Note: the PDK is modified. The flow below ran on ASAP7 with modified .lib files, in which the cells' delays, pin capacitances and power were randomly rescaled. The results are therefore not those of the original ASAP7. The other PDK files (.lef, .gds, wire RC) are unchanged.

File: config.mk
export PLATFORM = asap7
export DESIGN_NAME = pipe_front_regs
export DESIGN_NICKNAME = d
export VERILOG_FILES = /design/src/rtl/mips_pkg.sv /design/src/rtl/pipe_reg.sv /design/src/rtl/pipe_front_regs.sv
export SDC_FILE = /design/constraint.sdc
export NUM_CORES = 1
export LEC_CHECK = 0
export CAP_MARGIN = 20
export CORE_AREA = 0.5 0.5 22.4 22.6
export CORNER = TC
export DETAILED_ROUTE_END_ITERATION = 6
export DIE_AREA = 0 0 22.9 23.1
export DONT_BUFFER_PORTS = 1
export GPL_TIMING_DRIVEN = 0
export SYNTH_ARGS = -nofsm -noshare
export SYNTH_HDL_FRONTEND = slang
export SYNTH_SLANG_ARGS = --single-unit
export TC_NLDM_LIB_FILES = /design/modified/asap7sc7p5t_AO_RVT_TT_nldm_211120.lib /design/modified/asap7sc7p5t_INVBUF_RVT_TT_nldm_220122.lib /design/modified/asap7sc7p5t_OA_RVT_TT_nldm_211120.lib /design/modified/asap7sc7p5t_SIMPLE_RVT_TT_nldm_211120.lib /design/modified/asap7sc7p5t_SEQ_RVT_TT_nldm_220123.lib
File: constraint.sdc
# times in ps, capacitances in fF
create_clock -name CLK -period 390 [get_ports CLK]
set_input_delay 19.5 -clock CLK [delete_from_list [all_inputs] [get_ports CLK]]
set_output_delay 19.5 -clock CLK [all_outputs]
set_load 2 [all_outputs]
File: src/rtl/mips_pkg.sv
// Shared definitions for the 5-stage MIPS core pipeline.
//   NOP_INSTR        : encoding loaded into IF/ID on a redirect flush
//   CTRL_W           : width of the packed Decode control bundle
//   CTRL_*           : bit positions of the fields inside that bundle
//   RESET_PC_DEFAULT : PC loaded on reset unless overridden
package mips_pkg;

  localparam logic [31:0] NOP_INSTR = 32'h0000_0000;

  localparam int CTRL_W = 10;

  // Control bundle layout; an all-zero bundle writes neither registers nor memory.
  localparam int CTRL_REGWRITE   = 0;
  localparam int CTRL_MEMTOREG   = 1;
  localparam int CTRL_MEMWRITE   = 2;
  localparam int CTRL_ALUCTL_LSB = 3;
  localparam int CTRL_ALUCTL_MSB = 7;
  localparam int CTRL_ALUSRC     = 8;
  localparam int CTRL_REGDST     = 9;

  localparam logic [31:0] RESET_PC_DEFAULT = 32'h0000_0000;

endpackage

File: src/rtl/pipe_reg.sv
// Generic pipeline register.
//   clk   : rising-edge clock
//   rst_n : asynchronous active-low reset, loads RST_VAL
//   en    : load d when high
//   clr   : synchronous clear to CLR_VAL, takes priority over en
//   d / q : data in / registered data out
module pipe_reg #(
  parameter int           W       = 32,
  parameter logic [W-1:0] RST_VAL = '0,
  parameter logic [W-1:0] CLR_VAL = '0
) (
  input  logic         clk,
  input  logic         rst_n,
  input  logic         en,
  input  logic         clr,
  input  logic [W-1:0] d,
  output logic [W-1:0] q
);

  always_ff @(posedge clk or negedge rst_n) begin
    if (!rst_n)   q <= RST_VAL;
    else if (clr) q <= CLR_VAL;
    else if (en)  q <= d;
  end

endmodule

File: src/rtl/pipe_front_regs.sv
// Front-end pipeline registers of the MIPS core: PC, IF/ID and ID/EX, with
// hazard-unit stall/flush controls, Decode-resolved PC redirection and two
// saturating performance counters.
//   CLK, RST                         : clock, async active-low reset
//   PR_StallF / PR_StallD / PR_FlushE: hazard controls
//   PR_PCSrcD, PR_JumpD, PR_PCBranchD, PR_PCJumpD : redirect request and targets
//   PR_InstrF                        : instruction fetched at PR_PCF
//   PR_CtrlD, PR_RD1D, PR_RD2D, PR_SignImmD, PR_RsD/RtD/RdD : Decode fields
//   PR_PCF                           : fetch PC
//   PR_InstrD, PR_PCPlus4D, PR_ValidD: IF/ID contents
//   PR_CtrlE ... PR_ValidE           : ID/EX contents
//   PR_StallCount, PR_BubbleCount    : performance counters
module pipe_front_regs
  import mips_pkg::*;
#(
  parameter int                    DATA_WIDTH = 32,
  parameter int                    CTRL_W     = mips_pkg::CTRL_W,
  parameter logic [DATA_WIDTH-1:0] RESET_PC   = DATA_WIDTH'(mips_pkg::RESET_PC_DEFAULT),
  parameter int                    CNT_WIDTH  = 16
) (
  input  logic                  CLK,
  input  logic                  RST,
  input  logic                  PR_StallF,
  input  logic                  PR_StallD,
  input  logic                  PR_FlushE,
  input  logic                  PR_PCSrcD,
  input  logic                  PR_JumpD,
  input  logic [DATA_WIDTH-1:0] PR_PCBranchD,
  input  logic [DATA_WIDTH-1:0] PR_PCJumpD,
  input  logic [DATA_WIDTH-1:0] PR_InstrF,
  input  logic [CTRL_W-1:0]     PR_CtrlD,
  input  logic [DATA_WIDTH-1:0] PR_RD1D,
  input  logic [DATA_WIDTH-1:0] PR_RD2D,
  input  logic [DATA_WIDTH-1:0] PR_SignImmD,
  input  logic [4:0]            PR_RsD,
  input  logic [4:0]            PR_RtD,
  input  logic [4:0]            PR_RdD,
  output logic [DATA_WIDTH-1:0] PR_PCF,
  output logic [DATA_WIDTH-1:0] PR_InstrD,
  output logic [DATA_WIDTH-1:0] PR_PCPlus4D,
  output logic                  PR_ValidD,
  output logic [CTRL_W-1:0]     PR_CtrlE,
  output logic [DATA_WIDTH-1:0] PR_RD1E,
  output logic [DATA_WIDTH-1:0] PR_RD2E,
  output logic [DATA_WIDTH-1:0] PR_SignImmE,
  output logic [4:0]            PR_RsE,
  output logic [4:0]            PR_RtE,
  output logic [4:0]            PR_RdE,
  output logic                  PR_ValidE,
  output logic [CNT_WIDTH-1:0]  PR_StallCount,
  output logic [CNT_WIDTH-1:0]  PR_BubbleCount
);

  localparam int IFID_W = 2 * DATA_WIDTH + 1;
  localparam int IDEX_W = CTRL_W + 3 * DATA_WIDTH + 15 + 1;

  localparam logic [IFID_W-1:0] IFID_FLUSH =
    {DATA_WIDTH'(NOP_INSTR), {(DATA_WIDTH + 1){1'b0}}};

  function automatic logic [CNT_WIDTH-1:0] sat_inc(input logic [CNT_WIDTH-1:0] c);
    return (&c) ? c : c + CNT_WIDTH'(1);
  endfunction

  logic                  redirect;
  logic                  flush_d;
  logic [DATA_WIDTH-1:0] pc_plus4;
  logic [DATA_WIDTH-1:0] pc_next;
  logic [IFID_W-1:0]     ifid_d, ifid_q;
  logic [IDEX_W-1:0]     idex_d, idex_q;

  assign redirect = PR_JumpD | PR_PCSrcD;
  // A stalled IF/ID keeps its contents, so the redirect flush only lands when not stalled.
  assign flush_d  = redirect & ~PR_StallD;
  assign pc_plus4 = PR_PCF + DATA_WIDTH'(4);

  // Jump outranks branch; while StallF is high the PC enable drops, so a
  // redirect presented during a stall is simply not taken.
  always_comb begin
    pc_next = pc_plus4;
    if (PR_JumpD)       pc_next = PR_PCJumpD;
    else if (PR_PCSrcD) pc_next = PR_PCBranchD;
  end

  // ---- Fetch: PC register ----
  pipe_reg #(
    .W       (DATA_WIDTH),
    .RST_VAL (RESET_PC),
    .CLR_VAL ('0)
  ) u_pc (
    .clk   (CLK),
    .rst_n (RST),
    .en    (~PR_StallF),
    .clr   (1'b0),
    .d     (pc_next),
    .q     (PR_PCF)
  );

  // ---- IF/ID boundary ----
  assign ifid_d = {PR_InstrF, pc_plus4, 1'b1};

  pipe_reg #(
    .W       (IFID_W),
    .RST_VAL ('0),
    .CLR_VAL (IFID_FLUSH)
  ) u_ifid (
    .clk   (CLK),
    .rst_n (RST),
    .en    (~PR_StallD),
    .clr   (flush_d),
    .d     (ifid_d),
    .q     (ifid_q)
  );

  assign {PR_InstrD, PR_PCPlus4D, PR_ValidD} = ifid_q;

  // ---- ID/EX boundary ----
  assign idex_d = {PR_CtrlD, PR_RD1D, PR_RD2D, PR_SignImmD,
                   PR_RsD, PR_RtD, PR_RdD, PR_ValidD};

  pipe_reg #(
    .W       (IDEX_W),
    .RST_VAL ('0),
    .CLR_VAL ('0)
  ) u_idex (
    .clk   (CLK),
    .rst_n (RST),
    .en    (1'b1),
    .clr   (PR_FlushE),
    .d     (idex_d),
    .q     (idex_q)
  );

  assign {PR_CtrlE, PR_RD1E, PR_RD2E, PR_SignImmE,
          PR_RsE, PR_RtE, PR_RdE, PR_ValidE} = idex_q;

  // ---- Performance counters ----
  // A cycle with both an ID/EX bubble and an IF/ID flush counts as one bubble.
  always_ff @(posedge CLK or negedge RST) begin
    if (!RST) begin
      PR_StallCount  <= '0;
      PR_BubbleCount <= '0;
    end else begin
      if (PR_StallD)             PR_StallCount  <= sat_inc(PR_StallCount);
      if (PR_FlushE || flush_d)  PR_BubbleCount <= sat_inc(PR_BubbleCount);
    end
  end

endmodule

File: asap7_excerpts/config.mk
# From asap7/config.mk (excerpt)
# The design's config.mk overrides what is set with ?=.
export DONT_USE_CELLS          = *x1p*_ASAP7* *xp*_ASAP7*
export DONT_USE_CELLS          += SDF* ICG*
export PLACE_DENSITY ?= 0.60
export MIN_ROUTING_LAYER       ?= M2
export MIN_CLK_ROUTING_LAYER   ?= M4
export MAX_ROUTING_LAYER       ?= M7
File: asap7_excerpts/tech.lef
# From asap7/lef/asap7_tech_1x_201209.lef (excerpt)
LAYER M1
  TYPE ROUTING ;
  DIRECTION VERTICAL ;
  PITCH 0.036 ;
  WIDTH 0.018 ;
END M1
LAYER M2
  TYPE ROUTING ;
  DIRECTION HORIZONTAL ;
  WIDTH 0.018 ;
  PITCH 0.045 0.036 ;
END M2
LAYER M3
  TYPE ROUTING ;
  DIRECTION VERTICAL ;
  PITCH 0.036 ;
  WIDTH 0.018 ;
END M3
LAYER M4
  TYPE ROUTING ;
  DIRECTION HORIZONTAL ;
  PITCH 0.048 ;
  WIDTH 0.024 ;
END M4
LAYER M5
  TYPE ROUTING ;
  DIRECTION VERTICAL ;
  PITCH 0.048 ;
  WIDTH 0.024 ;
END M5
LAYER M6
  TYPE ROUTING ;
  DIRECTION HORIZONTAL ;
  PITCH 0.064 ;
  WIDTH 0.032 ;
END M6
LAYER M7
  TYPE ROUTING ;
  DIRECTION VERTICAL ;
  PITCH 0.064 ;
  WIDTH 0.032 ;
  TYPE ROUTING ;
  DIRECTION VERTICAL ;
END M7
# From asap7/lef/asap7sc7p5t_28_R_1x_220121a.lef (excerpt)
SITE asap7sc7p5t
  CLASS CORE ;
  SIZE 0.054 BY 0.270 ;
END asap7sc7p5t
File: asap7_excerpts/setRC.tcl
# From asap7/setRC.tcl (excerpt)
# Resistance in kohm and capacitance in fF, per um of wire. Final timing uses extracted values instead.
set_layer_rc -layer M2 -resistance 4.62311E-02 -capacitance 1.84542E-01
set_layer_rc -layer M3 -resistance 3.63251E-02 -capacitance 1.53955E-01
set_layer_rc -layer M4 -resistance 2.03083E-02 -capacitance 1.89434E-01
set_layer_rc -layer M5 -resistance 1.93005E-02 -capacitance 1.71593E-01
set_layer_rc -layer M6 -resistance 1.18619E-02 -capacitance 1.76146E-01
set_layer_rc -layer M7 -resistance 1.25311E-02 -capacitance 1.47030E-01
set_wire_rc -signal -resistance 3.23151E-02 -capacitance 1.73323E-01
set_wire_rc -clock -resistance 5.13971E-02 -capacitance 1.44549E-01
File: asap7_excerpts/modified/cells.lib
/* modified .lib (not the original values) */
/* Excerpt of the modified library that the flow read. It holds, for a selection of cell families,
   the type with the most instances after synthesis. Some cells of the worst setup path after
   synthesis are included. Delay tables are given for some arcs of that path, cut to the rows and
   columns near its slews and loads. Where several tables fit an arc's edges, the slowest sets its
   delay; tables that set no delay on this path are left out. The other tables are samples, cut to
   their first index points. All files have the units and conditions of the first. Other cells,
   attributes and tables are omitted. */
/* /design/modified/asap7sc7p5t_AO_RVT_TT_nldm_211120.lib (modified) */
library (asap7sc7p5t_AO_RVT_TT_nldm_211120) {
  delay_model : table_lookup;
  capacitive_load_unit (1,ff);
  leakage_power_unit : "1pW";
  time_unit : "1ps";
  voltage_unit : "1V";
  nom_voltage : 0.7;
  lu_table_template (delay_template_7x7_x1) {
    variable_1 : input_net_transition;
    variable_2 : total_output_net_capacitance;
  }
  cell (AO21x1_ASAP7_75t_R) {
    area : 0.08748;
    leakage_power () {
      value : 224.466;
    }
    pin (Y) {
      direction : output;
      function : "(A1 * A2) + (B)";
    }
    pin (A1) {
      direction : input;
      capacitance : 0.594947;
    }
    pin (A2) {
      direction : input;
      capacitance : 0.609921;
    }
    pin (B) {
      direction : input;
      capacitance : 0.610689;
    }
  }
  cell (AO32x2_ASAP7_75t_R) {
    area : 0.13122;
    pin (Y) {
      direction : output;
      function : "(A1 * A2 * A3) + (B1 * B2)";
      timing () {
        related_pin : "A3";
        timing_sense : positive_unate;
        timing_type : combinational;
        when : "(A1 * A2 * !B1 * !B2)";
        cell_rise (delay_template_7x7_x1) {
          index_1 ("5, 10, 20, 40");
          index_2 ("1.44, 2.88, 5.76");
          values ( \
            "25.0745, 28.778, 34.9523", \
            "25.9865, 29.6884, 35.8585", \
            "27.585, 31.2898, 37.461", \
            "30.5327, 34.1711, 40.3952" \
          );
        }
      }
    }
    pin (A1) {
      direction : input;
      capacitance : 0.543987;
    }
    pin (A2) {
      direction : input;
      capacitance : 0.445822;
    }
    pin (A3) {
      direction : input;
      capacitance : 0.496475;
    }
    pin (B1) {
      direction : input;
      capacitance : 0.475576;
    }
    pin (B2) {
      direction : input;
      capacitance : 0.429438;
    }
  }
}
/* /design/modified/asap7sc7p5t_INVBUF_RVT_TT_nldm_220122.lib (modified) */
library (asap7sc7p5t_INVBUF_RVT_TT_nldm_211120) {
  lu_table_template (delay_template_7x7_x1) {
    variable_1 : input_net_transition;
    variable_2 : total_output_net_capacitance;
  }
  power_lut_template (power_template_7x7_x1) {
    variable_1 : input_transition_time;
    variable_2 : total_output_net_capacitance;
  }
  cell (BUFx12f_ASAP7_75t_R) {
    area : 0.26244;
    pin (Y) {
      direction : output;
      function : "A";
      timing () {
        related_pin : "A";
        timing_sense : positive_unate;
        timing_type : combinational;
        cell_fall (delay_template_7x7_x1) {
          index_1 ("5, 10, 20");
          index_2 ("5.76, 11.52");
          values ( \
            "17.0658, 19.5443", \
            "19.0275, 21.5127", \
            "22.7036, 25.1797" \
          );
        }
      }
    }
    pin (A) {
      direction : input;
      capacitance : 3.2566;
    }
  }
  cell (BUFx2_ASAP7_75t_R) {
    area : 0.0729;
    leakage_power () {
      value : 211.46;
    }
    pin (Y) {
      direction : output;
      function : "A";
    }
    pin (A) {
      direction : input;
      capacitance : 0.742648;
    }
  }
  cell (BUFx6f_ASAP7_75t_R) {
    area : 0.1458;
    pin (Y) {
      direction : output;
      function : "A";
      timing () {
        related_pin : "A";
        timing_sense : positive_unate;
        timing_type : combinational;
        cell_fall (delay_template_7x7_x1) {
          index_1 ("5, 10, 20");
          index_2 ("2.88, 5.76, 11.52");
          values ( \
            "16.6486, 19.0095, 22.9573", \
            "18.5701, 20.933, 24.8888", \
            "22.3234, 24.6528, 28.609" \
          );
        }
      }
    }
    pin (A) {
      direction : input;
      capacitance : 1.67199;
    }
  }
  cell (INVx1_ASAP7_75t_R) {
    area : 0.04374;
    leakage_power () {
      value : 86.4584;
    }
    pin (Y) {
      direction : output;
      function : "!A";
      timing () {
        related_pin : "A";
        timing_sense : negative_unate;
        timing_type : combinational;
        cell_rise (delay_template_7x7_x1) {
          index_1 ("5, 10, 20");
          index_2 ("0.72, 1.44, 2.88");
          values ( \
            "8.91022, 12.6952, 20.0924", \
            "11.2222, 14.9845, 22.3336", \
            "14.9552, 19.6965, 27.3023" \
          );
        }
      }
      internal_power () {
        related_pin : "A";
        rise_power (power_template_7x7_x1) {
          index_1 ("5, 10");
          index_2 ("0.72, 1.44");
          values ( \
            "0.165343, 0.16967", \
            "0.158082, 0.162164" \
          );
        }
      }
    }
    pin (A) {
      direction : input;
      capacitance : 0.768711;
    }
  }
}
/* /design/modified/asap7sc7p5t_OA_RVT_TT_nldm_211120.lib (modified) */
library (asap7sc7p5t_OA_RVT_TT_nldm_211120) {
  lu_table_template (delay_template_7x7_x1) {
    variable_1 : input_net_transition;
    variable_2 : total_output_net_capacitance;
  }
  cell (OA21x2_ASAP7_75t_R) {
    area : 0.10206;
    leakage_power () {
      value : 320.08;
    }
    pin (Y) {
      direction : output;
      function : "(A1 * B) + (A2 * B)";
      timing () {
        related_pin : "A1";
        timing_sense : positive_unate;
        timing_type : combinational;
        cell_rise (delay_template_7x7_x1) {
          index_1 ("5, 10, 20");
          index_2 ("1.44, 2.88, 5.76");
          values ( \
            "25.8729, 30.3966, 38.2482", \
            "27.7385, 32.2591, 40.101", \
            "31.7989, 36.2509, 44.1066" \
          );
        }
      }
    }
    pin (A1) {
      direction : input;
      capacitance : 0.682261;
    }
    pin (A2) {
      direction : input;
      capacitance : 0.719416;
    }
    pin (B) {
      direction : input;
      capacitance : 0.704364;
    }
  }
}
/* /design/modified/asap7sc7p5t_SIMPLE_RVT_TT_nldm_211120.lib (modified) */
library (asap7sc7p5t_SIMPLE_RVT_TT_nldm_211120) {
  lu_table_template (delay_template_7x7_x1) {
    variable_1 : input_net_transition;
    variable_2 : total_output_net_capacitance;
  }
  power_lut_template (power_template_7x7_x1) {
    variable_1 : input_transition_time;
    variable_2 : total_output_net_capacitance;
  }
  cell (AND2x2_ASAP7_75t_R) {
    area : 0.08748;
    leakage_power () {
      value : 350.499;
    }
    pin (Y) {
      direction : output;
      function : "(A * B)";
      timing () {
        related_pin : "A";
        timing_sense : positive_unate;
        timing_type : combinational;
        cell_rise (delay_template_7x7_x1) {
          index_1 ("5, 10");
          index_2 ("1.44, 2.88, 5.76");
          values ( \
            "16.6784, 19.7538, 25.0972", \
            "17.718, 20.7842, 26.1481" \
          );
        }
      }
      internal_power () {
        related_pin : "B";
        rise_power (power_template_7x7_x1) {
          index_1 ("5, 10, 20");
          index_2 ("1.44, 2.88");
          values ( \
            "0.323929, 0.338594", \
            "0.317673, 0.332177", \
            "0.306403, 0.31482" \
          );
        }
      }
    }
    pin (A) {
      direction : input;
      capacitance : 0.512326;
    }
    pin (B) {
      direction : input;
      capacitance : 0.557901;
    }
  }
  cell (NAND2x1_ASAP7_75t_R) {
    area : 0.08748;
    leakage_power () {
      value : 166.961;
    }
    pin (Y) {
      direction : output;
      function : "(!A) + (!B)";
      timing () {
        related_pin : "B";
        timing_sense : negative_unate;
        timing_type : combinational;
        cell_rise (delay_template_7x7_x1) {
          index_1 ("5, 10, 20");
          index_2 ("0.72, 1.44");
          values ( \
            "6.65101, 9.07125", \
            "8.02798, 10.4032", \
            "10.5136, 13.2561" \
          );
        }
      }
    }
    pin (A) {
      direction : input;
      capacitance : 1.03969;
    }
    pin (B) {
      direction : input;
      capacitance : 1.03985;
    }
  }
  cell (NOR2x1_ASAP7_75t_R) {
    area : 0.08748;
    leakage_power () {
      value : 204.336;
    }
    pin (Y) {
      direction : output;
      function : "(!A * !B)";
      timing () {
        related_pin : "A";
        timing_sense : negative_unate;
        timing_type : combinational;
        cell_rise (delay_template_7x7_x1) {
          index_1 ("5, 10");
          index_2 ("0.72, 1.44");
          values ( \
            "7.31197, 9.52236", \
            "8.49657, 10.7244" \
          );
        }
      }
    }
    pin (A) {
      direction : input;
      capacitance : 1.20163;
    }
    pin (B) {
      direction : input;
      capacitance : 1.22062;
    }
  }
  cell (OR3x1_ASAP7_75t_R) {
    area : 0.08748;
    leakage_power () {
      value : 221.282;
    }
    pin (Y) {
      direction : output;
      function : "(A) + (B) + (C)";
      timing () {
        related_pin : "A";
        timing_sense : positive_unate;
        timing_type : combinational;
        cell_fall (delay_template_7x7_x1) {
          index_1 ("40, 80");
          index_2 ("2.88, 5.76");
          values ( \
            "36.7146, 45.1453", \
            "43.6226, 52.3684" \
          );
        }
      }
    }
    pin (A) {
      direction : input;
      capacitance : 0.709811;
    }
    pin (B) {
      direction : input;
      capacitance : 0.663674;
    }
    pin (C) {
      direction : input;
      capacitance : 0.664018;
    }
  }
  cell (TIEHIx1_ASAP7_75t_R) {
    area : 0.04374;
    leakage_power () {
      value : 1.49938;
    }
    pin (H) {
      direction : output;
      function : "1";
    }
  }
  cell (XNOR2x2_ASAP7_75t_R) {
    area : 0.16038;
    leakage_power () {
      value : 397.382;
    }
    pin (Y) {
      direction : output;
      function : "(A * B) + (!A * !B)";
      timing () {
        related_pin : "A";
        timing_sense : positive_unate;
        timing_type : combinational;
        when : "B";
        cell_rise (delay_template_7x7_x1) {
          index_1 ("5, 10");
          index_2 ("1.44, 2.88");
          values ( \
            "27.2598, 31.8603", \
            "28.6971, 33.297" \
          );
        }
      }
    }
    pin (A) {
      direction : input;
      capacitance : 1.06992;
    }
    pin (B) {
      direction : input;
      capacitance : 1.03438;
    }
  }
}
/* /design/modified/asap7sc7p5t_SEQ_RVT_TT_nldm_220123.lib (modified) */
library (asap7sc7p5t_SEQ_RVT_TT_nldm_220123) {
  lu_table_template (delay_template_7x7) {
    variable_1 : input_net_transition;
    variable_2 : total_output_net_capacitance;
  }
  power_lut_template (passive_power_template_7x1) {
    variable_1 : input_transition_time;
  }
  cell (DFFASRHQNx1_ASAP7_75t_R) {
    area : 0.37908;
    leakage_power () {
      value : 441.489;
    }
    pin (QN) {
      direction : output;
      function : "IQN";
      timing () {
        related_pin : "CLK";
        timing_sense : non_unate;
        timing_type : rising_edge;
        cell_fall (delay_template_7x7) {
          index_1 ("5, 10, 20");
          index_2 ("5.76, 11.52, 23.04");
          values ( \
            "66.1291, 83.8532, 115.65", \
            "67.5471, 85.2751, 117.069", \
            "70.3049, 88.0344, 119.829" \
          );
        }
      }
    }
    pin (CLK) {
      direction : input;
      capacitance : 0.532334;
      internal_power () {
        when : "(!D * !RESETN * !SETN * !QN)";
        rise_power (passive_power_template_7x1) {
          index_1 ("5, 10");
          values ( \
            "0.283035, 0.279954" \
          );
        }
      }
    }
    pin (D) {
      direction : input;
      capacitance : 0.645931;
    }
    pin (RESETN) {
      direction : input;
      capacitance : 0.850758;
    }
    pin (SETN) {
      direction : input;
      capacitance : 1.24137;
    }
    ff (IQN,IQNN) {
      clear : "!SETN";
      clocked_on : "CLK";
      next_state : "!D";
      preset : "!RESETN";
    }
  }
}
The following results are with the modified .lib, not the original.
Cells and area after synthesis, for the excerpt's cell types --
Cells by type:
- INVx1 | number 261, area of all instances 11.416 µm²
- DFFASRHQNx1 | number 251, area of all instances 95.149 µm²
- AND2x2 | number 133, area of all instances 11.635 µm²
- AO21x1 | number 65, area of all instances 5.686 µm²
- BUFx2 | number 51, area of all instances 3.718 µm²
- OR3x1 | number 37, area of all instances 3.237 µm²
- XNOR2x2 | number 30, area of all instances 4.811 µm²
- NOR2x1 | number 22, area of all instances 1.925 µm²
- NAND2x1 | number 16, area of all instances 1.400 µm²
- OA21x2 | number 11, area of all instances 1.123 µm²
- AO32x2 | number 2, area of all instances 0.262 µm²
- BUFx12f | number 1, area of all instances 0.262 µm²
- BUFx6f | number 1, area of all instances 0.146 µm²
- TIEHIx1 | number 1, area of all instances 0.044 µm²
- types not in the excerpt (27) | number 214, area of all instances 24.830 µm²
- all cells | number 1096, area of all instances 165.643 µm²

Slew, load and delay along the worst setup path after synthesis --
Ideal clock, no wire load.
Launch: path type reg-to-reg, clock arrival at the launching flip-flop 0.0 ps
Arcs:
- DFFASRHQNx1 | timing arc CLK -> QN, transitions rise -> fall, slew at the input 0.0 ps, fanout 8, load 6.20 fF, arc delay 66.1 ps
- OR3x1 | timing arc A -> Y, transitions fall -> fall, slew at the input 48.5 ps, fanout 7, load 4.76 fF, arc delay 43.7 ps
- OR5x1 | timing arc D -> Y, transitions fall -> fall, slew at the input 31.7 ps, fanout 1, load 1.67 fF, arc delay 45.6 ps
- BUFx6f | timing arc A -> Y, transitions fall -> fall, slew at the input 19.2 ps, fanout 9, load 10.19 fF, arc delay 27.4 ps
- BUFx12f | timing arc A -> Y, transitions fall -> fall, slew at the input 17.1 ps, fanout 10, load 8.38 fF, arc delay 22.8 ps
- OR4x1 | timing arc B -> Y, transitions fall -> fall, slew at the input 10.8 ps, fanout 3, load 2.05 fF, arc delay 34.8 ps
- NAND2x1 | timing arc B -> Y, transitions fall -> rise, slew at the input 19.2 ps, fanout 2, load 1.02 fF, arc delay 11.4 ps
- AO32x2 | timing arc A3 -> Y, transitions rise -> rise, slew at the input 16.8 ps, fanout 1, load 0.65 fF, arc delay 25.0 ps
End of the path: arrival 276.8 ps, required time 373.5 ps, slack 96.6 ps

The following results are with the modified .lib, not the original.
==> results by group <==
Outcome
  • Status: finished, violations left
  • Failing checks: hold timing

Die
  • Io pins: 475
  • Die X: about 23 microns
  • Die area: 529 sq um
  • Die height: between 20 and 25 microns
  • Core area: roughly 480 sq um
  • Initial core utilization: 0.347
  • Cell Rows: 81

Final layout
  • Antenna Diode Count: 0
  • Share of cells above drive strength 1: 0.469
  • Layout area overhead: 43.0%
  • Final net count: 2265
  • Final instance area: between 200 and 250 sq um
  • Fin cells: ~2200

Power and ir drop
  • Clock share of power: 0.292
  • Comb pwr share: 0.309
  • Static Leakage: around 280 nW
  • Power Total: approximately 2.0 mW
  • Flop pwr share: 0.399
  • Int Pwr: roughly 1.3 mW
  • Sw Share: 0.344
  • Switching pwr: around 680 uW
  • Pwr Density: between 8000 and 9000 mW/mm^2
  • Max VDD drop: 6.20 mV

Place
  • Placed cell count: 1508
  • Dpl ws: 72.8 ps
  • Final GP Congestion: 0.584
  • Placed cell area: 181 sq um
  • HPWL Detailed: 3.29 mm
  • Number of port buffers: 0

Critical path
  • CP Data Arrival Time: around 420 ps
  • Worst Reg-to-Reg Cells: 8
  • Crit-path slowest cell: DFFASRHQNx1
  • Flop-to-flop setup slack: about 41 ps
  • RR Endpoint: u_pc.q[31]$_DFFE_PN0N_
  • CP Launch Type: flop
  • CP endpoint kind: flop
  • Worst stage delay on the critical path: ~80 ps
  • R2r startpoint: u_pc.q[2]$_DFFE_PN0N_
  • Crit-path max FO: 9
  • Critical Setup Path Class: reg -> reg
  • WP data required: between 400 and 500 ps
  • Critical path, cell by cell: OR3x1 -> OR5x1 -> BUFx6f -> OR3x1 -> OAI21x1 -> BUFx2 -> AO22x1 -> BUFx2

CTS
  • Clk root buf: BUFx8
  • Worst-Skew Late Latency: roughly 94 ps
  • Reg clk slew, reported paths: roughly 23 ps
  • Clock tree buffer depth: 3
  • Number of buffers created by CTS: 13
  • CTS sink cnt: 251
  • CTS tree: built
  • H-tree depth: 1

Timing
  • Worst Clk Skew: around 11 ps
  • Slew Limit Fails: 0
  • Max frequency: 2860 MHz
  • Setup repair after global routing missed its margin: false
  • Setup ws final: between 40 and 50 ps
  • Min cycle time layout: 349 ps
  • Worst Max-Slew Pin Slew: roughly 140 ps
  • Fin. Hold Viols: 105
  • Period utilization: 0.896
  • Setup tns final: 0 ps
  • Max transition margin: 0.562
  • Final setup viols: 0
  • Worst hold slack: -37.0 ps

Detailed routing
  • Vias: roughly 14000
  • Drt first pass iters: 4
  • DR vias/cell: roughly 6.5
  • WL/cell: 2.29 microns
  • Total wire length: between 5 and 6 mm
  • DRC Markers: 0
  • First-iteration detailed-routing DRC count: around 370
  • Routed Antenna Nets: 0

Yosys
  • Synth Instances: 1096
  • Compound-gate portion of the synthesized area: 0.125
  • Simple-Gate Fraction of Synth Area: 0.174
  • Avg Inst Size Synth: 0.151 sq um
  • Post-synthesis adder-cell area fraction: 0
  • Largest family of logic cells by synthesized area: simple AND/OR/NAND/NOR gates
  • Yosys reg bits: 251
  • Seq/Total Area, Yosys: 0.574
  • Top cell type's share of synthesized area: 0.574
  • Syn. warnings: 1
  • Post-synthesis xor/xnor area fraction: 0.0321
  • Mapped Area: ~170 sq um
  • Largest cells by area after synthesis: DFFASRHQNx1 57%, AND2x2 7.0%, INVx1 6.9%, AO21x1 3.4%, XNOR2x2 2.9%
  • Count of cell types in the netlist: 41
  • Synth area leader: DFFASRHQNx1

Job
  • Max Cap Viol: 0

Hold path
  • Hold EP: u_idex.q[111]$_DFF_PN0_
  • Min-Delay Path Class: in -> reg
  • Hold path depth: 3
  • HP Start: PR_RD1D[31]

Global routing
  • Largest net degree at the start of global routing: roughly 250
  • First-pass GRT wire length: approximately 6.6 mm
  • GRT Overall Usage: 0.0984
  • Vias in the first global route: about 12000
  • Global route overflow: 0
[synth_stat cells]
master,instances
OA31x2,1
OR3x1,37
BUFx12f,1
OR2x2,15
OA211x2,4
OA22x2,3
XOR2x2,1
AO31x2,2
AO221x1,12
OAI21x1,10
XNOR2x1,2
NOR3x1,2
OR4x1,23
AO21x2,1
AOI211x1,1
NAND2x1,16
AND4x2,1
OR5x1,10
OAI22x1,2
AO32x1,14
AND3x1,51
AOI221x1,4
AOI21x1,13
AO221x2,1
OA21x2,11
AND5x1,2
AND2x2,133
AO22x1,15
BUFx6f,1
AND4x1,5
BUFx2,51
DFFASRHQNx1,251
XNOR2x2,30
AO21x1,65
TIEHIx1,1
AO32x2,2
OR2x4,1
INVx1,261
NOR2x1,22
AOI22x1,17
BUFx3,1
[flip-flops by register name, summed over array words and instances (netlist names)]
signal and flops:
PR_StallCount 16, PR_BubbleCount 16, u_pc.q 32, u_ifid.q 65
u_idex.q 122
[repair_timing]
| action | 4_1_cts | 5_1_grt |
|---|---|---|
| hold buffers | 307 | 370 |
| hold endpoints to repair | 448 | 282 |
| setup buffers | 0 | 0 |
[layout make-up]
type                       count  area, sq um
buffer                        54         4.21
fill                        2033          240
inverter                     261         11.4
timing repair buffer         680         50.8
clock inverter                 4        0.423
multi-input combinational    529         54.8
tap                          162         4.72
clock buffer                  17         4.34
tie                          251         11.0
sequential                   251         95.1
[critical path: cells and delay by family (launching register included)]
family | cells | cell delay [ps]
flops | 1 | 78
compound gates | 2 | 43
buf+inv | 3 | 71
simple gates | 3 | 135
[per-stage QoR]
stage                      util  hold WS (ps)
after detailed placement  0.380          8.24
after global placement    0.380          7.77
after floorplan               -          2.15
after global routing      0.496         -41.8
final                     0.496         -37.0
after CTS                 0.437         -63.1
[layout by cell type, fill, tap and decap left out, types with 11 or more instances in the layout]
cell type,n
AND2x2,133
AO21x1,65
AO32x1,14
AO22x1,15
BUFx16f,11
NAND2x1,16
OR4x1,23
AOI22x1,17
AOI21x1,13
INVx1,261
DFFASRHQNx1,251
OR2x2,15
BUFx2,729
AND3x1,51
NOR2x1,22
XNOR2x2,30
OR3x1,37
AO221x1,12
OA21x2,11
TIEHIx1,251
[kinds of logic (layout without fill, tap and decap cells)]
group	Yosys count	after routing
simple gates	318	318
buf+inv	315	1016
flops	251	251
xor+xnor	33	33
compound gates	178	178
other cells	1	251
[per-layer routing]
layer	vias to the layer above	GRT usage	wire (microns)
M6	0	0	0
M4	237	0.0456	818
M5	2	0.0235	204
M1	5086	-	-
M7	-	0	0
M3	1461	0.195	2450
M2	7564	0.221	1590
[worst max path at each step]
stage,startpoint,cells past startpoint,endpoint
after global placement,u_pc.q[2]$_DFFE_PN0N_,7,u_ifid.q[29]$_DFFE_PN0P_
after CTS,u_pc.q[2]$_DFFE_PN0N_,7,u_pc.q[25]$_DFFE_PN0N_
after floorplan,u_pc.q[2]$_DFFE_PN0N_,7,u_ifid.q[29]$_DFFE_PN0P_
after global routing,u_pc.q[2]$_DFFE_PN0N_,8,u_pc.q[31]$_DFFE_PN0N_
after detailed placement,u_pc.q[2]$_DFFE_PN0N_,7,u_pc.q[28]$_DFFE_PN0N_
final,u_pc.q[2]$_DFFE_PN0N_,8,u_pc.q[31]$_DFFE_PN0N_
[power groups by stage]
| stage | clock network (mW) | logic (mW) | registers (mW) |
|---|---|---|---|
| after floorplan | 0 | 0.394 | 0.790 |
| after global placement | 0 | 0.433 | 0.800 |
| after detailed placement | 0 | 0.436 | 0.802 |
| after CTS | 0.578 | 0.515 | 0.786 |
| after global routing | 0.601 | 0.630 | 0.791 |
| final | 0.574 | 0.608 | 0.786 |
No activity file was read; power rests on OpenSTA's default activity.
